### config.mk
export PLATFORM = ihp-sg13g2
export DESIGN_NAME = mcu_spi_arbiter_flat
export DESIGN_NICKNAME = d
export VERILOG_FILES = /design/src/rtl/mcu_spi_arbiter_if.sv /design/src/rtl/mcu_spi_arbiter.sv /design/src/flat_wrapper.sv
export SDC_FILE = /design/constraint.sdc
export NUM_CORES = 1
export LEC_CHECK = 0
export BUFFER_PORTS_ARGS = -buffer_cell sg13g2_buf_2
export CORE_AREA = 17 17 80 83
export CTS_CLUSTER_SIZE = 8
export DETAILED_ROUTE_END_ITERATION = 10
export DIE_AREA = 0 0 97 100
export PLACE_DENSITY = 0.5
export SLEW_MARGIN = 10
export SYNTH_ARGS = -nofsm -noshare
export SYNTH_HDL_FRONTEND = slang
export SYNTH_SLANG_ARGS = --single-unit
### constraint.sdc
create_clock -name SClk -period 1.25 [get_ports SClk]
set_clock_uncertainty 0.15 [all_clocks]
set_input_delay 0.125 -clock SClk [delete_from_list [all_inputs] [get_ports SClk]]
set_output_delay 0.125 -clock SClk [all_outputs]
set_load 0.1 [all_outputs]
### src/rtl/mcu_spi_arbiter_if.sv
// Signal bundle between the MCU SPI link arbiter and its two requesters.
// Requesters drive the master side; the arbiter implements the slave side.
interface mcu_spi_arbiter_if;
   logic       ReqRTC;
   logic       ReqHost;
   logic       GntRTC;
   logic       GntHost;
   logic       RTCnSel;
   logic       RTCDo;
   logic       RTCClkRun;
   logic       RTCClkStretch;
   logic       HostnSel;
   logic       HostDo;
   logic       HostClkRun;
   logic       nMCUSel;
   logic       SPIDo;
   logic       SPIClkRunning;
   logic       SPIClkStretch;
   logic [1:0] Owner;
   logic       Timeout;
   logic       TimeoutClr;

   modport master (
      output ReqRTC, ReqHost, RTCnSel, RTCDo, RTCClkRun, RTCClkStretch,
      output HostnSel, HostDo, HostClkRun, TimeoutClr,
      input  GntRTC, GntHost, nMCUSel, SPIDo, SPIClkRunning, SPIClkStretch,
      input  Owner, Timeout
   );

   modport slave (
      input  ReqRTC, ReqHost, RTCnSel, RTCDo, RTCClkRun, RTCClkStretch,
      input  HostnSel, HostDo, HostClkRun, TimeoutClr,
      output GntRTC, GntHost, nMCUSel, SPIDo, SPIClkRunning, SPIClkStretch,
      output Owner, Timeout
   );
endinterface

### src/rtl/mcu_spi_arbiter.sv
// Round-robin arbiter sharing the MCU SPI link between the RTC engine and the host.
// Optional idle-clock grant revocation is enabled with `define MCU_SPI_TIMEOUT_EN.
module mcu_spi_arbiter #(
   parameter int GUARD_CYCLES   = 2,
   parameter int TIMEOUT_CYCLES = 4096
) (
   input  logic              SClk,
   input  logic              nReset,
   mcu_spi_arbiter_if.slave  bus
);
   typedef enum logic [1:0] {
      IDLE     = 2'b00,
      OWN_RTC  = 2'b01,
      OWN_HOST = 2'b10,
      GUARD    = 2'b11
   } state_t;

   localparam logic [3:0] GUARD_LOAD = 4'(GUARD_CYCLES - 1);

   state_t     state_reg, state_next;
   logic       last_host_reg, last_host_next;
   logic       sel_low_reg, sel_low_next;
   logic [3:0] guard_cnt_reg, guard_cnt_next;
   logic       own_nsel, own_req;
   logic       tmo_hit;

   assign own_nsel = (state_reg == OWN_RTC) ? bus.RTCnSel : bus.HostnSel;
   assign own_req  = (state_reg == OWN_RTC) ? bus.ReqRTC  : bus.ReqHost;

   always_ff @(posedge SClk or negedge nReset) begin
      if (!nReset) begin
         state_reg     <= IDLE;
         last_host_reg <= 1'b1;
         sel_low_reg   <= 1'b0;
         guard_cnt_reg <= '0;
      end else begin
         state_reg     <= state_next;
         last_host_reg <= last_host_next;
         sel_low_reg   <= sel_low_next;
         guard_cnt_reg <= guard_cnt_next;
      end
   end

   always_comb begin
      state_next     = state_reg;
      last_host_next = last_host_reg;
      sel_low_next   = sel_low_reg;
      guard_cnt_next = guard_cnt_reg;
      case (state_reg)
         IDLE: begin
            sel_low_next = 1'b0;
            // On contention the requester that did not own last wins
            if (bus.ReqRTC && (!bus.ReqHost || last_host_reg)) begin
               state_next     = OWN_RTC;
               last_host_next = 1'b0;
            end else if (bus.ReqHost) begin
               state_next     = OWN_HOST;
               last_host_next = 1'b1;
            end
         end
         OWN_RTC, OWN_HOST: begin
            if (!own_nsel) sel_low_next = 1'b1;
            // Ownership ends on a completed chip-select frame or on an idle release
            if (tmo_hit || (own_nsel && (sel_low_reg || !own_req))) begin
               state_next     = GUARD;
               guard_cnt_next = GUARD_LOAD;
            end
         end
         GUARD: begin
            if (guard_cnt_reg == 4'd0) state_next = IDLE;
            else guard_cnt_next = guard_cnt_reg - 4'd1;
         end
         default: state_next = IDLE;
      endcase
   end

   assign bus.GntRTC        = (state_reg == OWN_RTC);
   assign bus.GntHost       = (state_reg == OWN_HOST);
   assign bus.Owner         = state_reg;
   assign bus.nMCUSel       = (state_reg == OWN_RTC)  ? bus.RTCnSel :
                              (state_reg == OWN_HOST) ? bus.HostnSel : 1'b1;
   assign bus.SPIDo         = (state_reg == OWN_RTC)  ? bus.RTCDo :
                              (state_reg == OWN_HOST) ? bus.HostDo : 1'b1;
   assign bus.SPIClkRunning = (state_reg == OWN_RTC)  ? bus.RTCClkRun :
                              (state_reg == OWN_HOST) ? bus.HostClkRun : 1'b0;
   assign bus.SPIClkStretch = (state_reg == OWN_RTC)  ? bus.RTCClkStretch : 1'b0;

`ifdef MCU_SPI_TIMEOUT_EN
   localparam int TW = $clog2(TIMEOUT_CYCLES);
   localparam logic [TW-1:0] TMO_LAST = TW'(TIMEOUT_CYCLES - 1);

   logic          own, own_clkrun;
   logic [TW-1:0] tmo_cnt_reg;
   logic          timeout_reg;

   assign own        = (state_reg == OWN_RTC) || (state_reg == OWN_HOST);
   assign own_clkrun = (state_reg == OWN_RTC) ? bus.RTCClkRun : bus.HostClkRun;
   assign tmo_hit    = own && !own_clkrun && (tmo_cnt_reg == TMO_LAST);

   always_ff @(posedge SClk or negedge nReset) begin
      if (!nReset) begin
         tmo_cnt_reg <= '0;
         timeout_reg <= 1'b0;
      end else begin
         if (own && !own_clkrun && (state_next == state_reg))
            tmo_cnt_reg <= tmo_cnt_reg + 1'b1;
         else
            tmo_cnt_reg <= '0;
         // A fresh timeout takes precedence over a simultaneous clear
         if (tmo_hit)             timeout_reg <= 1'b1;
         else if (bus.TimeoutClr) timeout_reg <= 1'b0;
      end
   end

   assign bus.Timeout = timeout_reg;
`else
   localparam int unused_timeout_cycles = TIMEOUT_CYCLES;
   logic unused_timeout_clr;

   assign unused_timeout_clr = bus.TimeoutClr;
   assign tmo_hit            = 1'b0;
   assign bus.Timeout        = 1'b0;
`endif
endmodule

### src/flat_wrapper.sv
// flat-port wrapper written by rule: the top's interface ports become plain ports
module mcu_spi_arbiter_flat 
#(
   parameter int GUARD_CYCLES   = 2,
   parameter int TIMEOUT_CYCLES = 4096
)
  (SClk, nReset, bus_ReqRTC, bus_ReqHost, bus_RTCnSel, bus_RTCDo, bus_RTCClkRun, bus_RTCClkStretch, bus_HostnSel, bus_HostDo, bus_HostClkRun, bus_TimeoutClr, bus_GntRTC, bus_GntHost, bus_nMCUSel, bus_SPIDo, bus_SPIClkRunning, bus_SPIClkStretch, bus_Owner, bus_Timeout);
  mcu_spi_arbiter_if bus_i ();
  input  logic SClk;
  input  logic nReset;
  input wire logic [$bits(bus_i.ReqRTC)-1:0] bus_ReqRTC;
  input wire logic [$bits(bus_i.ReqHost)-1:0] bus_ReqHost;
  input wire logic [$bits(bus_i.RTCnSel)-1:0] bus_RTCnSel;
  input wire logic [$bits(bus_i.RTCDo)-1:0] bus_RTCDo;
  input wire logic [$bits(bus_i.RTCClkRun)-1:0] bus_RTCClkRun;
  input wire logic [$bits(bus_i.RTCClkStretch)-1:0] bus_RTCClkStretch;
  input wire logic [$bits(bus_i.HostnSel)-1:0] bus_HostnSel;
  input wire logic [$bits(bus_i.HostDo)-1:0] bus_HostDo;
  input wire logic [$bits(bus_i.HostClkRun)-1:0] bus_HostClkRun;
  input wire logic [$bits(bus_i.TimeoutClr)-1:0] bus_TimeoutClr;
  output wire logic [$bits(bus_i.GntRTC)-1:0] bus_GntRTC;
  output wire logic [$bits(bus_i.GntHost)-1:0] bus_GntHost;
  output wire logic [$bits(bus_i.nMCUSel)-1:0] bus_nMCUSel;
  output wire logic [$bits(bus_i.SPIDo)-1:0] bus_SPIDo;
  output wire logic [$bits(bus_i.SPIClkRunning)-1:0] bus_SPIClkRunning;
  output wire logic [$bits(bus_i.SPIClkStretch)-1:0] bus_SPIClkStretch;
  output wire logic [$bits(bus_i.Owner)-1:0] bus_Owner;
  output wire logic [$bits(bus_i.Timeout)-1:0] bus_Timeout;
  assign bus_i.ReqRTC = bus_ReqRTC;
  assign bus_i.ReqHost = bus_ReqHost;
  assign bus_i.RTCnSel = bus_RTCnSel;
  assign bus_i.RTCDo = bus_RTCDo;
  assign bus_i.RTCClkRun = bus_RTCClkRun;
  assign bus_i.RTCClkStretch = bus_RTCClkStretch;
  assign bus_i.HostnSel = bus_HostnSel;
  assign bus_i.HostDo = bus_HostDo;
  assign bus_i.HostClkRun = bus_HostClkRun;
  assign bus_i.TimeoutClr = bus_TimeoutClr;
  assign bus_GntRTC = bus_i.GntRTC;
  assign bus_GntHost = bus_i.GntHost;
  assign bus_nMCUSel = bus_i.nMCUSel;
  assign bus_SPIDo = bus_i.SPIDo;
  assign bus_SPIClkRunning = bus_i.SPIClkRunning;
  assign bus_SPIClkStretch = bus_i.SPIClkStretch;
  assign bus_Owner = bus_i.Owner;
  assign bus_Timeout = bus_i.Timeout;
  mcu_spi_arbiter #(.GUARD_CYCLES(GUARD_CYCLES), .TIMEOUT_CYCLES(TIMEOUT_CYCLES)) u_core (.SClk(SClk), .nReset(nReset), .bus(bus_i));
endmodule
; ---- Yosys cells after proc, flatten, opt, wreduce, memory -nomap -nowiden
; Index checks and enable logic that the tools add are counted.
[word_totals]
regBits = 8
inputBits = 12
out_inout_bits = 9
word_cells = 50
[classes]
addsub = 1
n_eq_ne = 8
mux = 21
n_reduce_logical = 16
[op_table]
columns = operator, count
row1 = $mux W1, 12
row2 = $mux W2, 4
row3 = $mux W4, 2
row4 = $pmux W4 S2, 1
row5 = $pmux W2 S3, 1
row6 = $reduce_and A3 Y1, 2
row7 = $reduce_bool A2 Y1, 3
row8 = $eq A2 B2 Y1 const B, 2
row9 = $logic_not A4 Y1, 1
row10 = $ne A2 B1 Y1 const B, 2
row11 = $ne A2 B2 Y1 const B, 2
row12 = $reduce_and A2 Y1, 2
row13 = $sub A4 B1 Y4 const B, 1
row14 = $ne A3 B2 Y1 const B, 1
row15 = $eq A2 B1 Y1 const B, 1
row16 = $logic_and A1 B1 Y1, 2
row17 = $logic_not A1 Y1, 2
row18 = $logic_not A2 Y1, 1
row19 = $logic_or A1 B1 Y1, 2
row20 = $pmux W1 S2, 1
row21 = $reduce_or A2 Y1, 1

; ---- Logic depth before layout (Yosys ltp)
; Gate-level depths: netlist (run 1).
[depth]
word_depth = 7
depth_mapped = 4
mapped_depth_nobuf = 4

; ---- Worst setup path before layout (run 1)
; Ideal clock, no wire load.
[synth_timing]
path_type = register -> register
from = register u_core.state_reg[0] (netlist: u_core.bus.Owner[0])
to = register u_core.guard_cnt_reg[1]
setup_time_ps = 128
arrival_time_ps = 2034
required_time_ps = 972
path_slack_ps = -1062
stages_incl_launch_ff = 5
n_path_buf = 0
synth_period_minus_slack_ps = 2312
path_cell_list = dfrbpq_1 nor2b_2 a22oi_1 and2_1 o21ai_1
[synth_via]
elab_chain_len = 7
elab_cells_between_ends = 14
classes_between = eq/ne: 5 / mux: 3 / reduce/logical: 6
[synth_lines]
columns = item, line_no
row1 = from (decl), mcu_spi_arbiter.sv:20  ; state_t state_reg, state_next;
row2 = from (signal assigned), mcu_spi_arbiter.sv:37  ; state_reg <= state_next;
row3 = $eq A2 B1 Y1 (*), n/a
row4 = net bus_GntRTC, flat_wrapper.sv:21  ; output wire logic [$bits(bus_i.GntRTC)-1:0] bus_GntRTC;
row5 = $mux W1, mcu_spi_arbiter.sv:28  ; assign own_req = (state_reg == OWN_RTC) ? bus.ReqRTC : bus.ReqHost;
row6 = $logic_not A1 Y1, mcu_spi_arbiter.sv:64  ; if (tmo_hit || (own_nsel && (sel_low_reg || !own_req))) begin
row7 = $logic_or A1 B1 Y1, mcu_spi_arbiter.sv:64
row8 = $logic_and A1 B1 Y1, mcu_spi_arbiter.sv:64
row9 = $ne A2 B1 Y1 (no line), n/a
row10 = $reduce_and A3 Y1 (no line), n/a
row11 = to (signal assigned), mcu_spi_arbiter.sv:40  ; guard_cnt_reg <= guard_cnt_next;
row12 = to (decl), mcu_spi_arbiter.sv:23  ; logic [3:0] guard_cnt_reg, guard_cnt_next;
; The timed path passes the listed nets; every way through them passes the cells marked *.
; A chain may end at the register's enable or synchronous reset.

; ---- Final worst setup path (run 1)
[layout_timing]
from = register u_core.state_reg[1] (netlist: u_core.bus.Owner[1])
to = output bus_nMCUSel
[layout_via]
elab_chain_len = 3
elab_cells_between_ends = 4
classes_between = eq/ne: 2 / mux: 2
[layout_lines]
columns = item, line_no
row1 = $eq A2 B2 Y1, mcu_spi_arbiter.sv:81  ; (state_reg == OWN_HOST) ? bus.HostnSel : 1'b1;
row2 = $mux W1, mcu_spi_arbiter.sv:81
row3 = $mux W1 (*), mcu_spi_arbiter.sv:80  ; assign bus.nMCUSel = (state_reg == OWN_RTC) ? bus.RTCnSel :
row4 = to (decl), flat_wrapper.sv:23  ; output wire logic [$bits(bus_i.nMCUSel)-1:0] bus_nMCUSel;
; Mark *: on every way between the ends. The rest lies on a longest branch, timed or not.

==> metrics.cfg, run 1 <==
[outcome]
status = finished, final reports clean

[route]
ant_nets = 0
firstDrtPassIters = 4
metal2_length_um = 791
wl_per_cell_um = 21.16
drt_iter0_drc = 23
drc_errors = 0
viasPerCell = 5.477
wl_metal3_um = 998
dr_wl_metal4_um = 30
wirelength_um = 1820
via_count = 471

[sta]
clock.fmax_ghz = 0.8589
drv_slew = 0
fin_crit_ns = 1.164
tightest_slew_ns = 0.2168
drv_fanout = 0
setup_viol_count_final = 0
hold_ws_ns = 0.02102
rsz0062_at_grt = yes
slew_headroom_pct = 91.35
hold_viol = 0
finalCritPeriodShare_pct = 93.14

[power]
p_leak_uw = 0.1682
seq_power_share_pct = 36.6
switching_share_pct = 47.94
power_density_nw_per_um2 = 1258
p_int_uw = 736.7
switching_power_uw = 678.6
combPwrFrac_pct = 55.5
ir_drop_v = 0.007892
power_frac_clock_pct = 7.9
p_total_uw = 1415

[critical_path]
reg2reg_slack_ns = 0.21
cp.required_ns = 0.98
critical_path_class = reg2out
cp-start-kind = flop
rr_startpoint = u_core.bus.Owner[0]$_DFFE_PN0P_
path_max_fanout = 7
arrival_ns = 0.89
reg2reg_depth = 4
worstReg2RegEnd = u_core.guard_cnt_reg[2]$_DFFE_PN0P_
endpoint_kind = primary output

[clocking]
clk_pin_slew_ns = 0.05
numClockSinks = 8
clk_latency_ns = 0.15
hold_buffers = 0
clockBufferDepth = 2
numCtsBuffers = 3
cts_tree = built
cts_root_buffer = buf_2
htree_levels = 1

[place]
globalplace.congestion = 0.5446
io_buffers = 18
hpwl_um = 1482

[min_path]
hold_path_class = in2reg
hp-start = bus_ReqRTC
hold_depth = 3
holdPathEnd = u_core.last_host_reg$_DFFE_PN1P_

[floorplanning]
die-area_um2 = 9700
dieHeight_um = 100
top_level_ports = 21
core_area_um2 = 3774
initial_core_util_pct = 23.61
die_w_um = 97
n_tap_cell = 0
row_count = 16

[flow_run]
drv_cap = 0

[global_route]
overflow = 0
track_usage_pct = 3.020
grt_pass1_wl_um = 3103
antenna_found_initial = 0
grt_pass1_vias = 514
grt_max_degree = 9

[finish]
drive_above_1_share_pct = 32.56
fin_nets = 99
syn_to_final_growth_pct = 26.27
n_antenna_cell = 0
largest_reg_flops = 4
fillers = 271

[logic_synthesis]
netlist_instances = 63
synth.distinct_cells = 18
synth_top_area_share_pct = 44.01
synth_seq_cells = 8
synthesis.area_um2 = 890.9
yosysSeqAreaShare_pct = 44.01
yosys_warnings = 1
syn-mean-instance-area_um2 = 14.14
syn-num-nets = 75
synth_largest_area_cell = dfrbpq_1
synth_area_leaders = dfrbpq_1, a22oi_1, o21ai_1

-- metrics by stage --
step	setup slack [ns]	TNS (ns)	cell area (um2)	cells	utilization, %
2_1_floorplan	-0.8712	-5.713	901.8	63	-
3_3_place_gp	0.2066	0	1074	82	28.46
3_5_place_dp	0.2040	0	1074	82	28.46
4_1_cts	0.02092	0	1109	86	29.38
5_1_grt	-0.02245	-0.02262	1125	86	29.81
6_report	0.08572	0	1125	86	29.81
-- layout make-up --
class	instances	area [um2]	area share, %
multi-input cells	42	426.4	37.90
repair buffers	20	196.0	17.42
clock buffers	4	34.47	3.065
flip-flops and latches	8	395.5	35.16
tie cells	1	7.258	0.6452
inverters	11	65.32	5.806
-- cells in the final DEF, fill, tap and decap left out --
| cell type | Yosys | layout |
|---|---|---|
| buf_2 | 0 | 19 |
| inv_1 | 11 | 10 |
| a22oi_1 | 8 | 8 |
| o21ai_1 | 7 | 7 |
| dfrbpq_1 | 8 | 6 |
| nor2b_1 | 4 | 4 |
| nand3_1 | 3 | 3 |
| nor2_1 | 3 | 3 |
| a21oi_1 | 3 | 3 |
| buf_4 | 0 | 3 |
| nor2b_2 | 2 | 2 |
| and2_1 | 3 | 2 |
| or2_1 | 2 | 2 |
| nand3b_1 | 2 | 2 |
| mux2_1 | 2 | 2 |
| buf_1 | 1 | 2 |
| dfrbpq_2 | 0 | 2 |
| inv_4 | 0 | 1 |
| and2_2 | 0 | 1 |
| nand2_1 | 1 | 1 |
| nor3_1 | 1 | 1 |
| a21o_1 | 1 | 1 |
| tielo | 1 | 1 |
-- cell families (layout without fill, tap and decap cells) --
| group | after synthesis | after routing | synth area share [%] |
|---|---|---|---|
| other cells | 1 | 1 | 0.8149 |
| mux | 2 | 2 | 4.075 |
| buf+inv | 12 | 35 | 7.538 |
| compound gates | 19 | 19 | 21.36 |
| flops | 8 | 8 | 44.01 |
| simple gates | 21 | 21 | 22.21 |
-- critical path, stage by stage (launching register included) --
cell and delay [ns]:
dfrbpq_2 0.23, nor2b_2 0.12, a22oi_1 0.17, buf_4 0.23
-- power by group through the flow --
stage                     combinational, uW  sequential [uW]  clock, uW
final                                   785              518        112
after global routing                    840              530        127
after CTS                               772              520        116
after detailed placement                773              523          0
after global placement                  768              524          0
after floorplan                         521              613          0
-- what timing repair did --
item,4_1_cts,5_1_grt
setup endpoints to repair,0,3
gates resized for setup,0,3
hold endpoints to repair,0,0
setup buffers,0,0
-- layer usage --
metal	track usage (%)	part of all wire, %
Metal2	6.074	43
Metal3	5.963	55
Metal4	0	1.6
Metal5	0	0
-- Yosys cell counts (all sizes together) --
cell type / number
mux2: 2
nor2b: 6
a21oi: 3
o21ai: 7
nand2: 1
nand3: 3
nand3b: 2
dfrbpq: 8
tielo: 1
a21o: 1
buf: 1
and2: 3
nor2: 3
inv: 11
or2: 2
a22oi: 8
nor3: 1
-- worst max path at each step --
stage,to,start,slack [ns],cells after the start
4_1_cts,bus_nMCUSel,u_core.bus.Owner[0]$_DFFE_PN0P_,0.02,3
6_report,bus_nMCUSel,u_core.bus.Owner[1]$_DFFE_PN0P_,0.09,3
3_3_place_gp,bus_nMCUSel,u_core.bus.Owner[1]$_DFFE_PN0P_,0.21,3
2_1_floorplan,u_core.guard_cnt_reg[1]$_DFFE_PN0P_,u_core.bus.Owner[0]$_DFFE_PN0P_,-0.87,4
5_1_grt,bus_nMCUSel,u_core.bus.Owner[1]$_DFFE_PN0P_,-0.02,3
3_5_place_dp,bus_nMCUSel,u_core.bus.Owner[1]$_DFFE_PN0P_,0.20,3
(Power assumes the default switching activity.)
==> inputs of run 2 (changes only) <==
--- a/config.mk
+++ b/config.mk
@@ -6,11 +6,14 @@
 export NUM_CORES = 1
 export LEC_CHECK = 0
 export BUFFER_PORTS_ARGS = -buffer_cell sg13g2_buf_2
+export CELL_PAD_IN_SITES_DETAIL_PLACEMENT = 1
+export CELL_PAD_IN_SITES_GLOBAL_PLACEMENT = 1
 export CORE_AREA = 17 17 80 83
+export CTS_BUF_LIST = sg13g2_buf_8
 export CTS_CLUSTER_SIZE = 8
 export DETAILED_ROUTE_END_ITERATION = 10
 export DIE_AREA = 0 0 97 100
-export PLACE_DENSITY = 0.5
+export PLACE_DENSITY = 0.61
 export SLEW_MARGIN = 10
 export SYNTH_ARGS = -nofsm -noshare
 export SYNTH_HDL_FRONTEND = slang
==> run 2 against run 1 <==
  * Count of clock-buffer cells in the layout fell by 1
  * Cell area rose by 3.2%
  * Fmax fell by 0.74%
  * Critical path depth rose by 1
  * Total power rose by 10%
==> metrics.cfg, run 2 (synthesized netlist as in run 1, its figures left out) <==
[sta]
fin_crit_ns = 1.173
tightest_slew_ns = 0.2223
slew_headroom_pct = 91.13
finalCritPeriodShare_pct = 93.83
clock.fmax_ghz = 0.8526
drv_slew = 0
setup_viol_count_final = 0
tns_ns = 0
hold_ws_ns = 0.06051
drv_fanout = 0
setup_slack_ns = 0.07708
rsz0062_at_grt = no
hold_viol = 0

[floorplanning]
initial_core_util_pct = 23.61
core_area_um2 = 3774
die-area_um2 = 9700
die_w_um = 97
n_tap_cell = 0
dieHeight_um = 100
row_count = 16
top_level_ports = 21

[global_route]
grt_max_degree = 9
track_usage_pct = 3.365
grt_pass1_vias = 520
overflow = 0
antenna_found_initial = 0
grt_pass1_wl_um = 3420

[clocking]
hold_buffers = 0
clockBufferDepth = 2
htree_levels = 1
cts_tree = built
cts_root_buffer = buf_8
clk_pin_slew_ns = 0.02
numCtsBuffers = 3
clk_latency_ns = 0.12
numClockSinks = 8

[power]
power_density_nw_per_um2 = 1345
p_leak_uw = 0.1591
combPwrFrac_pct = 50.8
power_frac_clock_pct = 15.9
ir_drop_v = 0.01133
p_int_uw = 851.8
switching_power_uw = 710.1
switching_share_pct = 45.46
seq_power_share_pct = 33.3

[critical_path]
cp_num_buf_inv = 2
critical_path.cell_chain = nor2b_2 > a22oi_1 > inv_4 > buf_2
cp-start-kind = flop
cp_top_family = buffers and inverters
arrival_ns = 0.90
cp.required_ns = 0.98
critical_path_class = reg2out
endpoint_kind = primary output
cpMaxStageDelayCell = dfrbpq_2
path_max_fanout = 7
reg2reg_slack_ns = 0.20
slowest_delay_ns = 0.22

[route]
wl_per_cell_um = 23.46
ant_nets = 0
viasPerCell = 5.621
drc_errors = 0
firstDrtPassIters = 2
wirelength_um = 2041
via_count = 489
drt_iter0_drc = 43

[place]
globalplace.congestion = 0.4644
dp_slack_ns = 0.2018
hpwl_um = 1733
io_buffers = 18

[finish]
final_common_cell = buf_2
syn_to_final_growth_pct = 30.35
fin_nets = 100
largest_reg_flops = 4
n_antenna_cell = 0
fillers = 295
drive_above_1_share_pct = 31.03
final_cell_mix = buf_2, inv_1, a22oi_1

[outcome]
status = finished, final reports clean

[min_path]
hold_path_class = in2reg

[flow_run]
drv_cap = 0

-- run 2: metal layers --
layer   vias to the layer above  wire, um  GRT usage, %
Metal1                      268         -             -
Metal2                      219      1285         9.696
Metal3                        2       751         4.558
Metal4                        0         3             0
Metal5                        -         0             0
-- run 2: worst reg2reg max path: stages, from the launching register on --
cell and delay (ns):
dfrbpq_2 0.22, nor2b_2 0.17, a22oi_1 0.15, and2_1 0.14, o21ai_1 0.09
-- run 2: layout make-up --
class	instances	area, um2	area share, %
Tie cell	1	7.258	0.6250
Clock buffer	3	70.76	6.094
Clock inverter	1	5.443	0.4687
Sequential cell	8	395.5	34.06
Multi-Input combinational cell	42	426.4	36.72
Inverter	11	65.32	5.625
Timing Repair Buffer	21	190.5	16.41
-- run 2: final timing paths --
check,from,to,cells after the start
min in group asynchronous,nReset,u_core.guard_cnt_reg[1]$_DFFE_PN0P_,1
max in group asynchronous,nReset,u_core.last_host_reg$_DFFE_PN1P_,1
setup / recovery,u_core.bus.Owner[1]$_DFFE_PN0P_,bus_SPIClkRunning,4
hold / removal,bus_ReqRTC,u_core.last_host_reg$_DFFE_PN1P_,3
hold reg to reg,u_core.guard_cnt_reg[3]$_DFFE_PN0P_,u_core.guard_cnt_reg[3]$_DFFE_PN0P_,2
setup reg to reg,u_core.bus.Owner[1]$_DFFE_PN0P_,u_core.guard_cnt_reg[1]$_DFFE_PN0P_,4
-- run 2: metrics by stage --
step           cells  utilization (%)  power [uW]  instance area (um2)
3_5_place_dp      83            28.61        1313                 1080
5_1_grt           87            30.77        1645                 1161
2_1_floorplan     63                -        1134                901.8
4_1_cts           87            30.63        1564                 1156
6_report          87            30.77        1562                 1161
3_3_place_gp      83            28.61        1305                 1080
-- run 2: what timing repair did --
action                                  CTS  global route
resized for setup                         0             1
setup buffers                             0             0
endpoints found under the setup margin    0             1
-- run 2: power by group through the flow --
| stage | Combinational (uW) | Sequential, uW | Clock, uW |
|---|---|---|---|
| after floorplan | 521 | 613 | 0 |
| after global placement | 781 | 524 | 0 |
| after detailed placement | 790 | 523 | 0 |
| after CTS | 789 | 523 | 252 |
| after global routing | 845 | 536 | 265 |
| final | 793 | 520 | 249 |
==> inputs of run 3 (changes only) <==
--- a/config.mk
+++ b/config.mk
@@ -14,6 +14,7 @@
 export DETAILED_ROUTE_END_ITERATION = 10
 export DIE_AREA = 0 0 97 100
 export PLACE_DENSITY = 0.61
+export SETUP_SLACK_MARGIN = 0.3
 export SLEW_MARGIN = 10
 export SYNTH_ARGS = -nofsm -noshare
 export SYNTH_HDL_FRONTEND = slang
==> run 3 against run 2 <==
  * Global-route usage up 0.43 points
  * Critical path depth did not move
  * Clock power hardly changed
  * Routed wire length up 27%
  * Total power rose by 22%
  * Via count grew 15%
  * Final cell count is 16% higher
  * Largest power group unchanged
==> metrics.cfg, run 3 (synthesized netlist as in run 1, its figures left out) <==
[finish]
final_common_cell = buf_2
syn_to_final_growth_pct = 62.53
largest_reg_flops = 4
fin_nets = 114
final_cell_mix = buf_2, inv_1, buf_8, buf_1, a22oi_1
drive_above_1_share_pct = 37.62
n_antenna_cell = 0
fillers = 273

[floorplanning]
n_tap_cell = 0
dieHeight_um = 100
core_area_um2 = 3774
die_w_um = 97
top_level_ports = 21
initial_core_util_pct = 23.61
die-area_um2 = 9700
row_count = 16

[sta]
tns_ns = 0
clock.fmax_ghz = 0.9090
rsz0062_at_grt = yes
fin_crit_ns = 1.100
setup_viol_count_final = 0
setup_slack_ns = 0.1499
drv_fanout = 0
slew_headroom_pct = 91.29
tightest_slew_ns = 0.2183
finalCritPeriodShare_pct = 88.01
hold_viol = 0
drv_slew = 0

[power]
power_frac_clock_pct = 13.0
seq_power_share_pct = 26.6
p_leak_uw = 0.1488
ir_drop_v = 0.01215
power_density_nw_per_um2 = 1322
switching_share_pct = 41.95
p_int_uw = 1111
combPwrFrac_pct = 60.4
switching_power_uw = 802.7

[route]
wl_per_cell_um = 25.56
viasPerCell = 5.574
drt_iter0_drc = 35
ant_nets = 0
drc_errors = 0
wirelength_um = 2582
via_count = 563
firstDrtPassIters = 2

[global_route]
antenna_found_initial = 0
grt_pass1_wl_um = 3830
gr-max-usage-layer = Metal2
track_usage_pct = 3.800
grt_pass1_vias = 561
use_metal2_pct = 11.51
metal3_usage_pct = 4.747
grt_max_degree = 9
grt_use_metal4_pct = 0
overflow = 0

[critical_path]
cp_top_family = simple AND/OR/NAND/NOR gates
worstSetupStartpoint = u_core.bus.Owner[0]$_DFFE_PN0P_
rr_startpoint = u_core.bus.Owner[0]$_DFFE_PN0P_
cp.required_ns = 0.98
endpoint_kind = primary output
arrival_ns = 0.83
cpMaxStageDelayCell = dfrbpq_2
path_max_fanout = 6
critical_path_class = reg2out
cp-start-kind = flop
critical_path.cell_chain = nor2b_2 > buf_1 > and2_2 > buf_8
cp_num_buf_inv = 2
slowest_delay_ns = 0.20

[clocking]
numClockSinks = 8
clockBufferDepth = 2
clk_pin_slew_ns = 0.02
cts_root_buffer = buf_8
htree_levels = 1
clk_latency_ns = 0.12
numCtsBuffers = 3
hold_buffers = 0
cts_tree = built

[place]
dp_slack_ns = 0.2018
hpwl_um = 1733
io_buffers = 18
globalplace.congestion = 0.4644

[min_path]
hold_path_class = in2reg
hp-start = bus_ReqRTC

[flow_run]
drv_cap = 0

[outcome]
status = finished, final reports clean

## run 3: changes by cell type in the layout (fill, tap and decap cells not counted), sizes merged
cell,delta
buf,+14
## run 3: worst register-to-register path: cells and delay by family, from the launching register on
kind	cells	stage delay (ns)
buffers and inverters	1	0.13
AOI/OAI and AO/OA	2	0.27
and+or+nand+nor	2	0.20
DFF	1	0.20
## run 3: area by class of cell
type / instances / area (um2) / area share (%)
repair buffers: 35 / 455.4 / 31.45
multi-input cells: 42 / 448.2 / 30.95
flip-flops and latches: 8 / 395.5 / 27.32
clock buffers: 3 / 70.76 / 4.887
inverters: 11 / 65.32 / 4.511
tie cells: 1 / 7.258 / 0.5013
clock inverters: 1 / 5.443 / 0.3759
## run 3: per-stage QoR
step	cell area, um2	hold slack [ns]	power, uW	utilization [%]	std cells
3_3_place_gp	1080	0.1431	1305	28.61	83
6_report	1448	0.07684	1913	38.37	101
3_5_place_dp	1080	0.1391	1313	28.61	83
4_1_cts	1354	0.06121	1775	35.87	97
2_1_floorplan	901.8	0.07201	1134	-	63
5_1_grt	1448	0.09799	2001	38.37	101
## run 3: repair_timing
item	CTS	global route
setup buffers	10	4
gates resized for setup	19	8
setup endpoints to repair	14	16
pin swaps	4	5
## run 3: layer usage
| metal | share of wire (%) | wire, um | vias up |
|---|---|---|---|
| Metal1 | - | - | 295 |
| Metal2 | 67 | 1725 | 262 |
| Metal3 | 33 | 846 | 6 |
| Metal4 | 0.39 | 10 | 0 |
| Metal5 | 0 | 0 | - |
## run 3: path summary, 6_finish.rpt
check,end,slack (ns),cells past startpoint
min,u_core.last_host_reg$_DFFE_PN1P_,0.08,3
max in group asynchronous,u_core.last_host_reg$_DFFE_PN1P_,0.81,1
min reg2reg,u_core.guard_cnt_reg[3]$_DFFE_PN0P_,0.16,2
min in group asynchronous,u_core.guard_cnt_reg[0]$_DFFE_PN0P_,0.11,1
max,bus_SPIClkStretch,0.15,4
max reg2reg,u_core.guard_cnt_reg[0]$_DFFE_PN0P_,0.18,5
## run 3: power by group through the flow
stage               Combinational [uW]  Sequential [uW]  Clock (uW)
global route                      1210              521         266
CTS                               1020              507         252
finish                            1160              510         248
detailed placement                 790              523           0
global placement                   781              524           0
floorplan                          521              613           0
